[config.mk]
export PLATFORM = asap7
export DESIGN_NAME = pc_fetch_unit_flat
export DESIGN_NICKNAME = d
export VERILOG_FILES = /design/src/rtl/pc_fetch_unit_if.sv /design/src/rtl/pc_fetch_unit.sv /design/src/flat_wrapper.sv
export SDC_FILE = /design/constraint.sdc
export NUM_CORES = 1
export LEC_CHECK = 0
export BUFFER_PORTS_ARGS = -buffer_cell BUFx2_ASAP7_75t_R
export CORE_MARGIN = 1
export CORE_UTILIZATION = 46
export CORNER = WC
export CTS_CLUSTER_SIZE = 14
export DETAILED_ROUTE_END_ITERATION = 10
export GPL_TIMING_DRIVEN = 0
export PLACE_DENSITY = 0.78
export SLEW_MARGIN = 20
export SYNTH_ARGS = -nofsm -noshare
export SYNTH_HDL_FRONTEND = slang
export SYNTH_SLANG_ARGS = --single-unit
export TNS_END_PERCENT = 100
[constraint.sdc]
# times in ps, capacitances in fF
create_clock -name i_clk -period 590 [get_ports i_clk]
set_clock_uncertainty 5 [all_clocks]
set_input_delay 59 -clock i_clk [delete_from_list [all_inputs] [get_ports i_clk]]
set_output_delay 59 -clock i_clk [all_outputs]
set_load 2 [all_outputs]
[src/rtl/pc_fetch_unit_if.sv]
// Bundles the fetch unit's control inputs and IF/ID outputs.
// The master drives redirects, stall and the instruction word; the slave is the fetch unit.
interface pc_fetch_unit_if #(
  parameter int unsigned ADDR_W  = 32,
  parameter int unsigned INSTR_W = 32,
  parameter int unsigned COUNT_W = 16
);
  logic               stall;
  logic               branch_taken;
  logic [ADDR_W-1:0]  branch_target;
  logic               jump;
  logic [ADDR_W-1:0]  jump_target;
  logic               exception;
  logic [INSTR_W-1:0] instr_in;
  logic [ADDR_W-1:0]  pc;
  logic [ADDR_W-1:0]  if_pc;
  logic [INSTR_W-1:0] if_instr;
  logic               if_valid;
  logic               misalign;
  logic [COUNT_W-1:0] fetch_count;

  modport master (
    output stall, branch_taken, branch_target, jump, jump_target, exception, instr_in,
    input  pc, if_pc, if_instr, if_valid, misalign, fetch_count
  );

  modport slave (
    input  stall, branch_taken, branch_target, jump, jump_target, exception, instr_in,
    output pc, if_pc, if_instr, if_valid, misalign, fetch_count
  );
endinterface

[src/rtl/pc_fetch_unit.sv]
// Program counter and IF/ID register: sequential/branch/jump/exception next-PC selection,
// stall hold with a one-deep buffered redirect, and optional branch-delay-slot behaviour.
module pc_fetch_unit #(
  parameter int unsigned       ADDR_W       = 32,
  parameter int unsigned       INSTR_W      = 32,
  parameter int unsigned       INSTR_BYTES  = 4,
  parameter logic [ADDR_W-1:0] RESET_VECTOR = '0,
  parameter logic [ADDR_W-1:0] EXC_VECTOR   = ADDR_W'('h180),
  parameter bit                DELAY_SLOT   = 1'b1,
  parameter int unsigned       COUNT_W      = 16
) (
  input logic             i_clk,
  input logic             i_rst_n,
  pc_fetch_unit_if.slave  fetch_bus
);

  localparam logic [ADDR_W-1:0]  AlignMask = ADDR_W'(INSTR_BYTES - 1);
  localparam logic [ADDR_W-1:0]  PcStep    = ADDR_W'(INSTR_BYTES);
  localparam logic [COUNT_W-1:0] CountMax  = '1;

  logic [ADDR_W-1:0]  r_pc;
  logic [ADDR_W-1:0]  r_if_pc;
  logic [INSTR_W-1:0] r_if_instr;
  logic               r_if_valid;
  logic               r_misalign;
  logic [COUNT_W-1:0] r_fetch_count;
  logic               r_pend_valid;
  logic [ADDR_W-1:0]  r_pend_target;
  logic               r_pend_mis;

  logic               w_req;
  logic [ADDR_W-1:0]  w_raw_target;
  logic [ADDR_W-1:0]  w_target;
  logic               w_target_mis;
  logic               w_apply;
  logic [ADDR_W-1:0]  w_apply_target;
  logic               w_apply_mis;
  logic               w_valid_next;

  // Jump wins over a simultaneous taken branch.
  assign w_req          = fetch_bus.jump | fetch_bus.branch_taken;
  assign w_raw_target   = fetch_bus.jump ? fetch_bus.jump_target : fetch_bus.branch_target;
  assign w_target       = w_raw_target & ~AlignMask;
  assign w_target_mis   = |(w_raw_target & AlignMask);

  // A buffered redirect outranks whatever request is live on the unstalling edge.
  assign w_apply        = r_pend_valid | w_req;
  assign w_apply_target = r_pend_valid ? r_pend_target : w_target;
  assign w_apply_mis    = r_pend_valid ? r_pend_mis : w_target_mis;
  assign w_valid_next   = DELAY_SLOT | ~w_apply;

  always_ff @(posedge i_clk or negedge i_rst_n) begin
    if (!i_rst_n) begin
      r_pc          <= RESET_VECTOR;
      r_if_pc       <= '0;
      r_if_instr    <= '0;
      r_if_valid    <= 1'b0;
      r_misalign    <= 1'b0;
      r_fetch_count <= '0;
      r_pend_valid  <= 1'b0;
      r_pend_target <= '0;
      r_pend_mis    <= 1'b0;
    end else if (fetch_bus.exception) begin
      r_pc         <= EXC_VECTOR;
      r_if_valid   <= 1'b0;
      r_misalign   <= 1'b0;
      r_pend_valid <= 1'b0;
    end else if (fetch_bus.stall) begin
      r_misalign <= 1'b0;
      if (w_req && !r_pend_valid) begin
        r_pend_valid  <= 1'b1;
        r_pend_target <= w_target;
        r_pend_mis    <= w_target_mis;
      end
    end else begin
      r_if_pc      <= r_pc;
      r_if_instr   <= fetch_bus.instr_in;
      r_if_valid   <= w_valid_next;
      r_pend_valid <= 1'b0;
      r_pc         <= w_apply ? w_apply_target : r_pc + PcStep;
      r_misalign   <= w_apply & w_apply_mis;
      if (w_valid_next && r_fetch_count != CountMax) begin
        r_fetch_count <= r_fetch_count + 1'b1;
      end
    end
  end

  assign fetch_bus.pc          = r_pc;
  assign fetch_bus.if_pc       = r_if_pc;
  assign fetch_bus.if_instr    = r_if_instr;
  assign fetch_bus.if_valid    = r_if_valid;
  assign fetch_bus.misalign    = r_misalign;
  assign fetch_bus.fetch_count = r_fetch_count;

endmodule

[src/flat_wrapper.sv]
// flat-port wrapper written by rule: the top's interface ports become plain ports
module pc_fetch_unit_flat 
#(
  parameter int unsigned       ADDR_W       = 32,
  parameter int unsigned       INSTR_W      = 32,
  parameter int unsigned       INSTR_BYTES  = 4,
  parameter logic [ADDR_W-1:0] RESET_VECTOR = '0,
  parameter logic [ADDR_W-1:0] EXC_VECTOR   = ADDR_W'('h180),
  parameter bit                DELAY_SLOT   = 1'b1,
  parameter int unsigned       COUNT_W      = 16
)
  (i_clk, i_rst_n, fetch_bus_stall, fetch_bus_branch_taken, fetch_bus_branch_target, fetch_bus_jump, fetch_bus_jump_target, fetch_bus_exception, fetch_bus_instr_in, fetch_bus_pc, fetch_bus_if_pc, fetch_bus_if_instr, fetch_bus_if_valid, fetch_bus_misalign, fetch_bus_fetch_count);
  pc_fetch_unit_if #(.ADDR_W(ADDR_W), .INSTR_W(INSTR_W), .COUNT_W(COUNT_W)) fetch_bus_i ();
  input logic i_clk;
  input logic i_rst_n;
  input wire logic [$bits(fetch_bus_i.stall)-1:0] fetch_bus_stall;
  input wire logic [$bits(fetch_bus_i.branch_taken)-1:0] fetch_bus_branch_taken;
  input wire logic [$bits(fetch_bus_i.branch_target)-1:0] fetch_bus_branch_target;
  input wire logic [$bits(fetch_bus_i.jump)-1:0] fetch_bus_jump;
  input wire logic [$bits(fetch_bus_i.jump_target)-1:0] fetch_bus_jump_target;
  input wire logic [$bits(fetch_bus_i.exception)-1:0] fetch_bus_exception;
  input wire logic [$bits(fetch_bus_i.instr_in)-1:0] fetch_bus_instr_in;
  output wire logic [$bits(fetch_bus_i.pc)-1:0] fetch_bus_pc;
  output wire logic [$bits(fetch_bus_i.if_pc)-1:0] fetch_bus_if_pc;
  output wire logic [$bits(fetch_bus_i.if_instr)-1:0] fetch_bus_if_instr;
  output wire logic [$bits(fetch_bus_i.if_valid)-1:0] fetch_bus_if_valid;
  output wire logic [$bits(fetch_bus_i.misalign)-1:0] fetch_bus_misalign;
  output wire logic [$bits(fetch_bus_i.fetch_count)-1:0] fetch_bus_fetch_count;
  assign fetch_bus_i.stall = fetch_bus_stall;
  assign fetch_bus_i.branch_taken = fetch_bus_branch_taken;
  assign fetch_bus_i.branch_target = fetch_bus_branch_target;
  assign fetch_bus_i.jump = fetch_bus_jump;
  assign fetch_bus_i.jump_target = fetch_bus_jump_target;
  assign fetch_bus_i.exception = fetch_bus_exception;
  assign fetch_bus_i.instr_in = fetch_bus_instr_in;
  assign fetch_bus_pc = fetch_bus_i.pc;
  assign fetch_bus_if_pc = fetch_bus_i.if_pc;
  assign fetch_bus_if_instr = fetch_bus_i.if_instr;
  assign fetch_bus_if_valid = fetch_bus_i.if_valid;
  assign fetch_bus_misalign = fetch_bus_i.misalign;
  assign fetch_bus_fetch_count = fetch_bus_i.fetch_count;
  pc_fetch_unit #(.ADDR_W(ADDR_W), .INSTR_W(INSTR_W), .INSTR_BYTES(INSTR_BYTES), .RESET_VECTOR(RESET_VECTOR), .EXC_VECTOR(EXC_VECTOR), .DELAY_SLOT(DELAY_SLOT), .COUNT_W(COUNT_W)) u_core (.i_clk(i_clk), .i_rst_n(i_rst_n), .fetch_bus(fetch_bus_i));
endmodule
==> results.toml, run 1 <==
[floorplan]
start_util_pct = 46.5
dieArea_sq_um = 327
die_w_microns = 18.1
ioPinCount = 216
die_y_microns = 18.1
core_sq_um = 255
rows = 59

[timing]
fin_crit_sh_pct = 95.4
hold_ws_ps = 6.60
finalHoldViolations = 0
relSlewSlack_pct = 61.5
fmax_mhz = 1780
drv_slew = 0
setup_violations = 0
setup_tns_ps = 0
rsz0062_at_grt = "false"
worst_slew_pin_slew_ps = 123
fin_crit_ps = 563
setup_slack_ps = 27.4

[routing]
drt_wl_total_microns = 3080
drt_iter0_drc = 239
firstDrtPassIters = 5
avgViaCountPerCell = 6.75
drc_errors = 0
antenna_left = 0
vias = 9838
wire_per_inst_microns = 2.11

[grt]
track_usage_pct = 11.4
grt_pass1_wl_microns = 4710
use_m2_pct = 27.2
use_m3_pct = 22.4
grtUsagem4_pct = 3.95
overflow = 0
globalRoute.busiestLayer = "M2"
grt_pass1_vias = 8899
grt_max_degree = 58

[status]
status = "finished, final reports clean"

[clock_network]
clk_pin_slew_ps = 26
post_cts.repair.setup_buffers = 0
cts_hold_buf = 85
clk_latency_ps = 126
htreeDepth = 4
cts_root_buffer = "BUFx4"
cts_buffer_depth = 2
cts_sinks = 142
tritoncts = "built"
cts-buffers-inserted = 17

[yosys]
ys_warn_count = 1
synth.ff_latch_count = 142
syn_avg_cell_area_sq_um = 0.137
synth_flop_cell = "DFFASRHQNx1"
yosys.area.top_type = "DFFASRHQNx1"
synth_top_area_share_pct = 45.3
async_flop_share_pct = 100
synth_cells = 865
synth_cell_types = 36
synthTopCellsByArea = "DFFASRHQNx1, NAND2x1, INVx1"
ys_seq_area_share_pct = 45.3
synth_area_sq_um = 119

[placed_design]
gp_congestion = 0.573
dp_cells = 1338
io_buffers = 209
dpl_worst_slack_ps = 41.2
dp_hpwl_microns = 2330

[pwr]
p_leak_uw = 1.56
p_int_uw = 420
clkPwrFrac_pct = 33.8
p_switching_uw = 217
switching_share_pct = 34.0
power_frac_comb_pct = 27.6
powerDensity_nw_per_um2 = 4070
seq_power_share_pct = 38.5
ir_worst_vdd_uv = 2110

[layout]
fin_util_pct = 61.4
drive_above_1_share_pct = 43.1
antenna-diode-count = 0
fin_cells = 1458
syn_to_final_growth_pct = 31.9
fillers = 1366
nets = 1429

[worst_setup_path]
crit_slowest_cell = "DFFASRHQNx1"
cp_max_fo = 10
start_kind = "register"
critPathTopFamily = "simple AND/OR/NAND/NOR gates"
cp-end-kind = "register"
crit_buf_inv = 3
crit_type = "register to register"
cpPeakStageDelay_ps = 130
critPathRequiredTime_ps = 678
path_cells = "OR5x1, BUFx6f, OR3x2, BUFx3, OR3x1, AOI211x1, OA211x2, BUFx2"
arrival_ps = 650

[hold_path]
hold_path_class = "primary input to register"

[run]
maxCapViolCount = 0
[cell usage after synthesis, types with 2 or more instances]
cell and instances:
OR3x1 26, OAI21x1 10, AOI221x1 3, BUFx6f 3, INVx1 147, OR2x2 13, AOI22x1 2, AO221x1 23
BUFx3 4, AOI21x1 38, BUFx2 64, AO21x1 66, AND3x1 12, AOI211x1 5, AO22x1 3, OR4x1 23
OA31x2 5, AO31x2 4, NOR3x1 3, OR5x1 10, AO32x1 9, NOR2x1 11, OA211x2 35, DFFASRHQNx1 142
OA21x2 44, XNOR2x2 14, NAND2x1 81, AND2x2 57
[cell type report]
class / count / area [sq um] / area share, %
tap: 118 / 3.44 / 2.19
clock inverter: 14 / 1.98 / 1.26
inverter: 147 / 6.43 / 4.10
buffer: 71 / 5.45 / 3.48
tie: 146 / 6.39 / 4.07
clock buffer: 18 / 3.57 / 2.28
timing repair buffer: 299 / 22.6 / 14.4
multi-input combinational: 503 / 53.1 / 33.9
sequential: 142 / 53.8 / 34.3
[path summary, 6_finish.rpt]
check / startpoint / to / slack [ps] / cells after the start
max: u_core.fetch_bus.pc[4] / u_core.fetch_bus.pc[29] / 27 / 8
min: fetch_bus_instr_in[23] / u_core.fetch_bus.if_instr[23] / 7 / 4
max reg2reg: u_core.fetch_bus.pc[4] / u_core.fetch_bus.pc[29] / 27 / 8
min reg2reg: u_core.r_pend_target[31] / u_core.r_pend_target[31] / 76 / 1
max in group asynchronous: i_rst_n / u_core.r_pend_target[26] / 434 / 6
min in group asynchronous: i_rst_n / u_core.fetch_bus.if_instr[20] / 28 / 5
[layer usage]
layer	up-vias	wire length (microns)	share of wire [%]
M1	3668	-	-
M2	5224	1060	35
M3	839	1460	47
M4	107	473	15
M5	0	86	2.8
M6	0	0	0
M7	-	0	0
[kinds of logic after synthesis]
logic type,count (synthesis),share of synthesized area [%]
buffers and inverters,218,9.99
AO/OA/AOI/OAI,251,24.5
AND/OR/NAND/NOR,238,18.3
flip-flops,142,45.3
XOR/XNOR,14,1.89
other,2,0.0736
[flip-flops by register name (all words and copies together) (netlist names)]
register and flops:
u_core.fetch_bus.if_pc 30, u_core.fetch_bus.if_instr 32, u_core.r_pend_valid 1, u_core.r_pend_mis 1, u_core.fetch_bus.fetch_count 16, u_core.r_pend_target 30, u_core.fetch_bus.misalign 1, u_core.fetch_bus.if_valid 1
u_core.fetch_bus.pc 30
[tightest hold or removal path, delay by kind of cell]
family / cells / cell delay (ps)
AOI/OAI and AO/OA: 1 / 26
buffers and inverters: 2 / 49
and+or+nand+nor: 1 / 28
[placed cells by master, fill, tap and decap left out, types with 5 or more instances in the layout]
cell and instances:
AND2x2 57, AND3x1 12, AO21x1 66, AO221x1 23, AO32x1 9, AOI211x1 5
AOI21x1 38, BUFx10 17, BUFx2 359, DFFASRHQNx1 142, INVx1 147, INVx6 5
NAND2x1 81, NOR2x1 11, OA211x2 35, OA21x2 44, OA31x2 5, OAI21x1 10
OR2x2 13, OR3x1 26, OR4x1 23, OR5x1 10, TIEHIx1 142, XNOR2x2 14
[power by group through the flow]
stage | Combinational (uW) | Clock [uW] | Sequential [uW]
6_report | 176 | 216 | 246
5_1_grt | 185 | 225 | 248
4_1_cts | 176 | 217 | 246
3_5_place_dp | 168 | 0 | 250
3_3_place_gp | 165 | 0 | 250
2_1_floorplan | 113 | 0 | 246
[metrics by stage]
| stage | instance area [sq um] | total power [uW] |
|---|---|---|
| after floorplan | 125 | 360 |
| after global placement | 144 | 415 |
| after detailed placement | 145 | 418 |
| after CTS | 157 | 639 |
| after global routing | 157 | 658 |
| final | 157 | 638 |
Note: power is estimated with default switching activity, not from simulation.
==> run 2: changes to the inputs <==
--- a/config.mk
+++ b/config.mk
@@ -6,13 +6,17 @@
 export NUM_CORES = 1
 export LEC_CHECK = 0
 export BUFFER_PORTS_ARGS = -buffer_cell BUFx2_ASAP7_75t_R
+export CELL_PAD_IN_SITES_DETAIL_PLACEMENT = 0
+export CELL_PAD_IN_SITES_GLOBAL_PLACEMENT = 2
+export CORE_ASPECT_RATIO = 1.75
 export CORE_MARGIN = 1
-export CORE_UTILIZATION = 46
+export CORE_UTILIZATION = 36
 export CORNER = WC
 export CTS_CLUSTER_SIZE = 14
 export DETAILED_ROUTE_END_ITERATION = 10
 export GPL_TIMING_DRIVEN = 0
-export PLACE_DENSITY = 0.78
+export PLACE_DENSITY = 0.9
+export SKIP_CTS_REPAIR_TIMING = 1
 export SLEW_MARGIN = 20
 export SYNTH_ARGS = -nofsm -noshare
 export SYNTH_HDL_FRONTEND = slang
==> run 2 against run 1 <==
  * The flow now finishes with violations (negative hold slack)
  * Sequential cell count unchanged
  * Non-clock buffer count decreased by 14
  * Sequential share of layout area decreased by 0.55 points
  * Cell area increased by 1.6%
  * Largest cell class unchanged
==> results.toml, run 2 (synthesized netlist as in run 1, its figures left out) <==
[routing]
wire_per_inst_microns = 2.22
drt_wl_total_microns = 3330
avgViaCountPerCell = 6.41
antenna_left = 0
firstDrtPassIters = 4
drc_errors = 0
vias = 9614
drt_iter0_drc = 251

[hold_path]
worstHoldPathCells = 4
hold_path_class = "primary input to register"

[placed_design]
gp_congestion = 0.569
io_buffers = 209
dp_hpwl_microns = 2640

[run]
maxCapViolCount = 0

[grt]
overflow = 0
grt_pass1_wl_microns = 4970
track_usage_pct = 9.91
grt_pass1_vias = 8695
grt_max_degree = 54

[worst_setup_path]
cp_max_fo = 10
r2r_start = "u_core.fetch_bus.pc[4]"
cpPeakStageDelay_ps = 128
arrival_ps = 648
rrSetupSlack_ps = 18
r2r_end = "u_core.fetch_bus.pc[29]"
start_kind = "register"
critPathRequiredTime_ps = 666
rr_worst_depth = 8
crit_slowest_cell = "DFFASRHQNx1"
cp-endpoint = "u_core.fetch_bus.pc[29]"
startpoint = "u_core.fetch_bus.pc[4]"
critPathTopFamily = "simple AND/OR/NAND/NOR gates"
crit_buf_inv = 3
path_depth = 8
path_cells = "OR5x1, BUFx6f, OR3x2, BUFx3, OR3x1, AOI211x1, OA211x2, BUFx2"
cp-end-kind = "register"
crit_type = "register to register"

[clock_network]
cts-buffers-inserted = 17
cts_sinks = 142
htreeDepth = 4
clk_latency_ps = 117
cts_root_buffer = "BUFx8"
tritoncts = "built"
clk_pin_slew_ps = 19
cts_buffer_depth = 2

[floorplan]
rows = 88
core_sq_um = 325
die_y_microns = 26.0
start_util_pct = 36.6
dieArea_sq_um = 410
die_w_microns = 15.7
ioPinCount = 216

[timing]
worst_slew_pin_slew_ps = 146
fin_crit_sh_pct = 96.9
setup_tns_ps = 0
fin_crit_ps = 572
setup_violations = 0
fmax_mhz = 1750
drv_slew = 0
finalHoldViolations = 1
rsz0062_at_grt = "false"
relSlewSlack_pct = 54.3
hold_ws_ps = -0.0765

[status]
status = "finished with violations"
failed_checks = "negative hold slack"

[layout]
largest_reg_flops = 32
fin_util_pct = 49.1
syn_to_final_growth_pct = 34.0
drive_above_1_share_pct = 42.5
antenna-diode-count = 0
fillers = 1817
most-common-layout-cells = "BUFx2, INVx1, DFFASRHQNx1, TIEHIx1, NAND2x1"
final_common_cell = "BUFx2"
nets = 1415

[pwr]
p_leak_uw = 1.60
ir_worst_vdd_uv = 2070
powerDensity_nw_per_um2 = 4500
-- run 2: metal layers --
layer  part of all wire, %  wire length (microns)  vias up  GRT usage, %
M5                     3.1                    103        0          2.81
M6                       0                      0        0             0
M7                       0                      0        -             0
M3                      56                   1850      570          23.1
M2                      33                   1100     5293          19.0
M1                       -                      -     3639             -
M4                     8.0                    267      112          2.90
-- run 2: final cells by class --
| cell class | instances | area (sq um) | area share (%) |
|---|---|---|---|
| buffer | 71 | 5.45 | 3.42 |
| clock buffer | 29 | 7.14 | 4.48 |
| clock inverter | 2 | 0.160 | 0.101 |
| inverter | 147 | 6.43 | 4.04 |
| multi-input combinational | 503 | 53.1 | 33.3 |
| sequential | 142 | 53.8 | 33.8 |
| tap | 176 | 5.13 | 3.22 |
| tie | 146 | 6.39 | 4.01 |
| timing repair buffer | 285 | 21.7 | 13.6 |
-- run 2: where the power goes --
part	internal, uW	total (uW)	switching [uW]
clock network	199	294	95.3
registers	223	247	23.3
logic	84.7	175	89.3
-- run 2: metrics by stage --
step | setup WS [ps] | hold slack (ps) | total power (uW) | cell area, sq um | instances
CTS | 20.4 | -54.4 | 715 | 154 | 1427
global placement | 28.7 | 76.6 | 418 | 146 | 1394
finish | 18.2 | -0.0765 | 716 | 159 | 1501
floorplan | 72.1 | 25.8 | 360 | 125 | 1009
global route | 8.85 | 0.294 | 740 | 159 | 1501
detailed placement | 31.2 | 72.7 | 420 | 147 | 1396
-- run 2: worst min path at each step --
stage | start | to | slack [ps]
2_1_floorplan | i_rst_n | u_core.fetch_bus.fetch_count[0] | 26
3_3_place_gp | u_core.r_pend_target[12] | u_core.r_pend_target[12] | 77
3_5_place_dp | i_rst_n | u_core.r_pend_target[5] | 73
4_1_cts | i_rst_n | u_core.r_pend_target[5] | -54
5_1_grt | fetch_bus_branch_target[25] | u_core.r_pend_target[25] | 0.3
6_report | fetch_bus_branch_target[25] | u_core.r_pend_target[25] | -0.08
-- run 2: worst min-delay path, stage by stage --
cell	delay (ps)
BUFx2	23
INVx1	14
OA211x2	38
AOI21x1	11
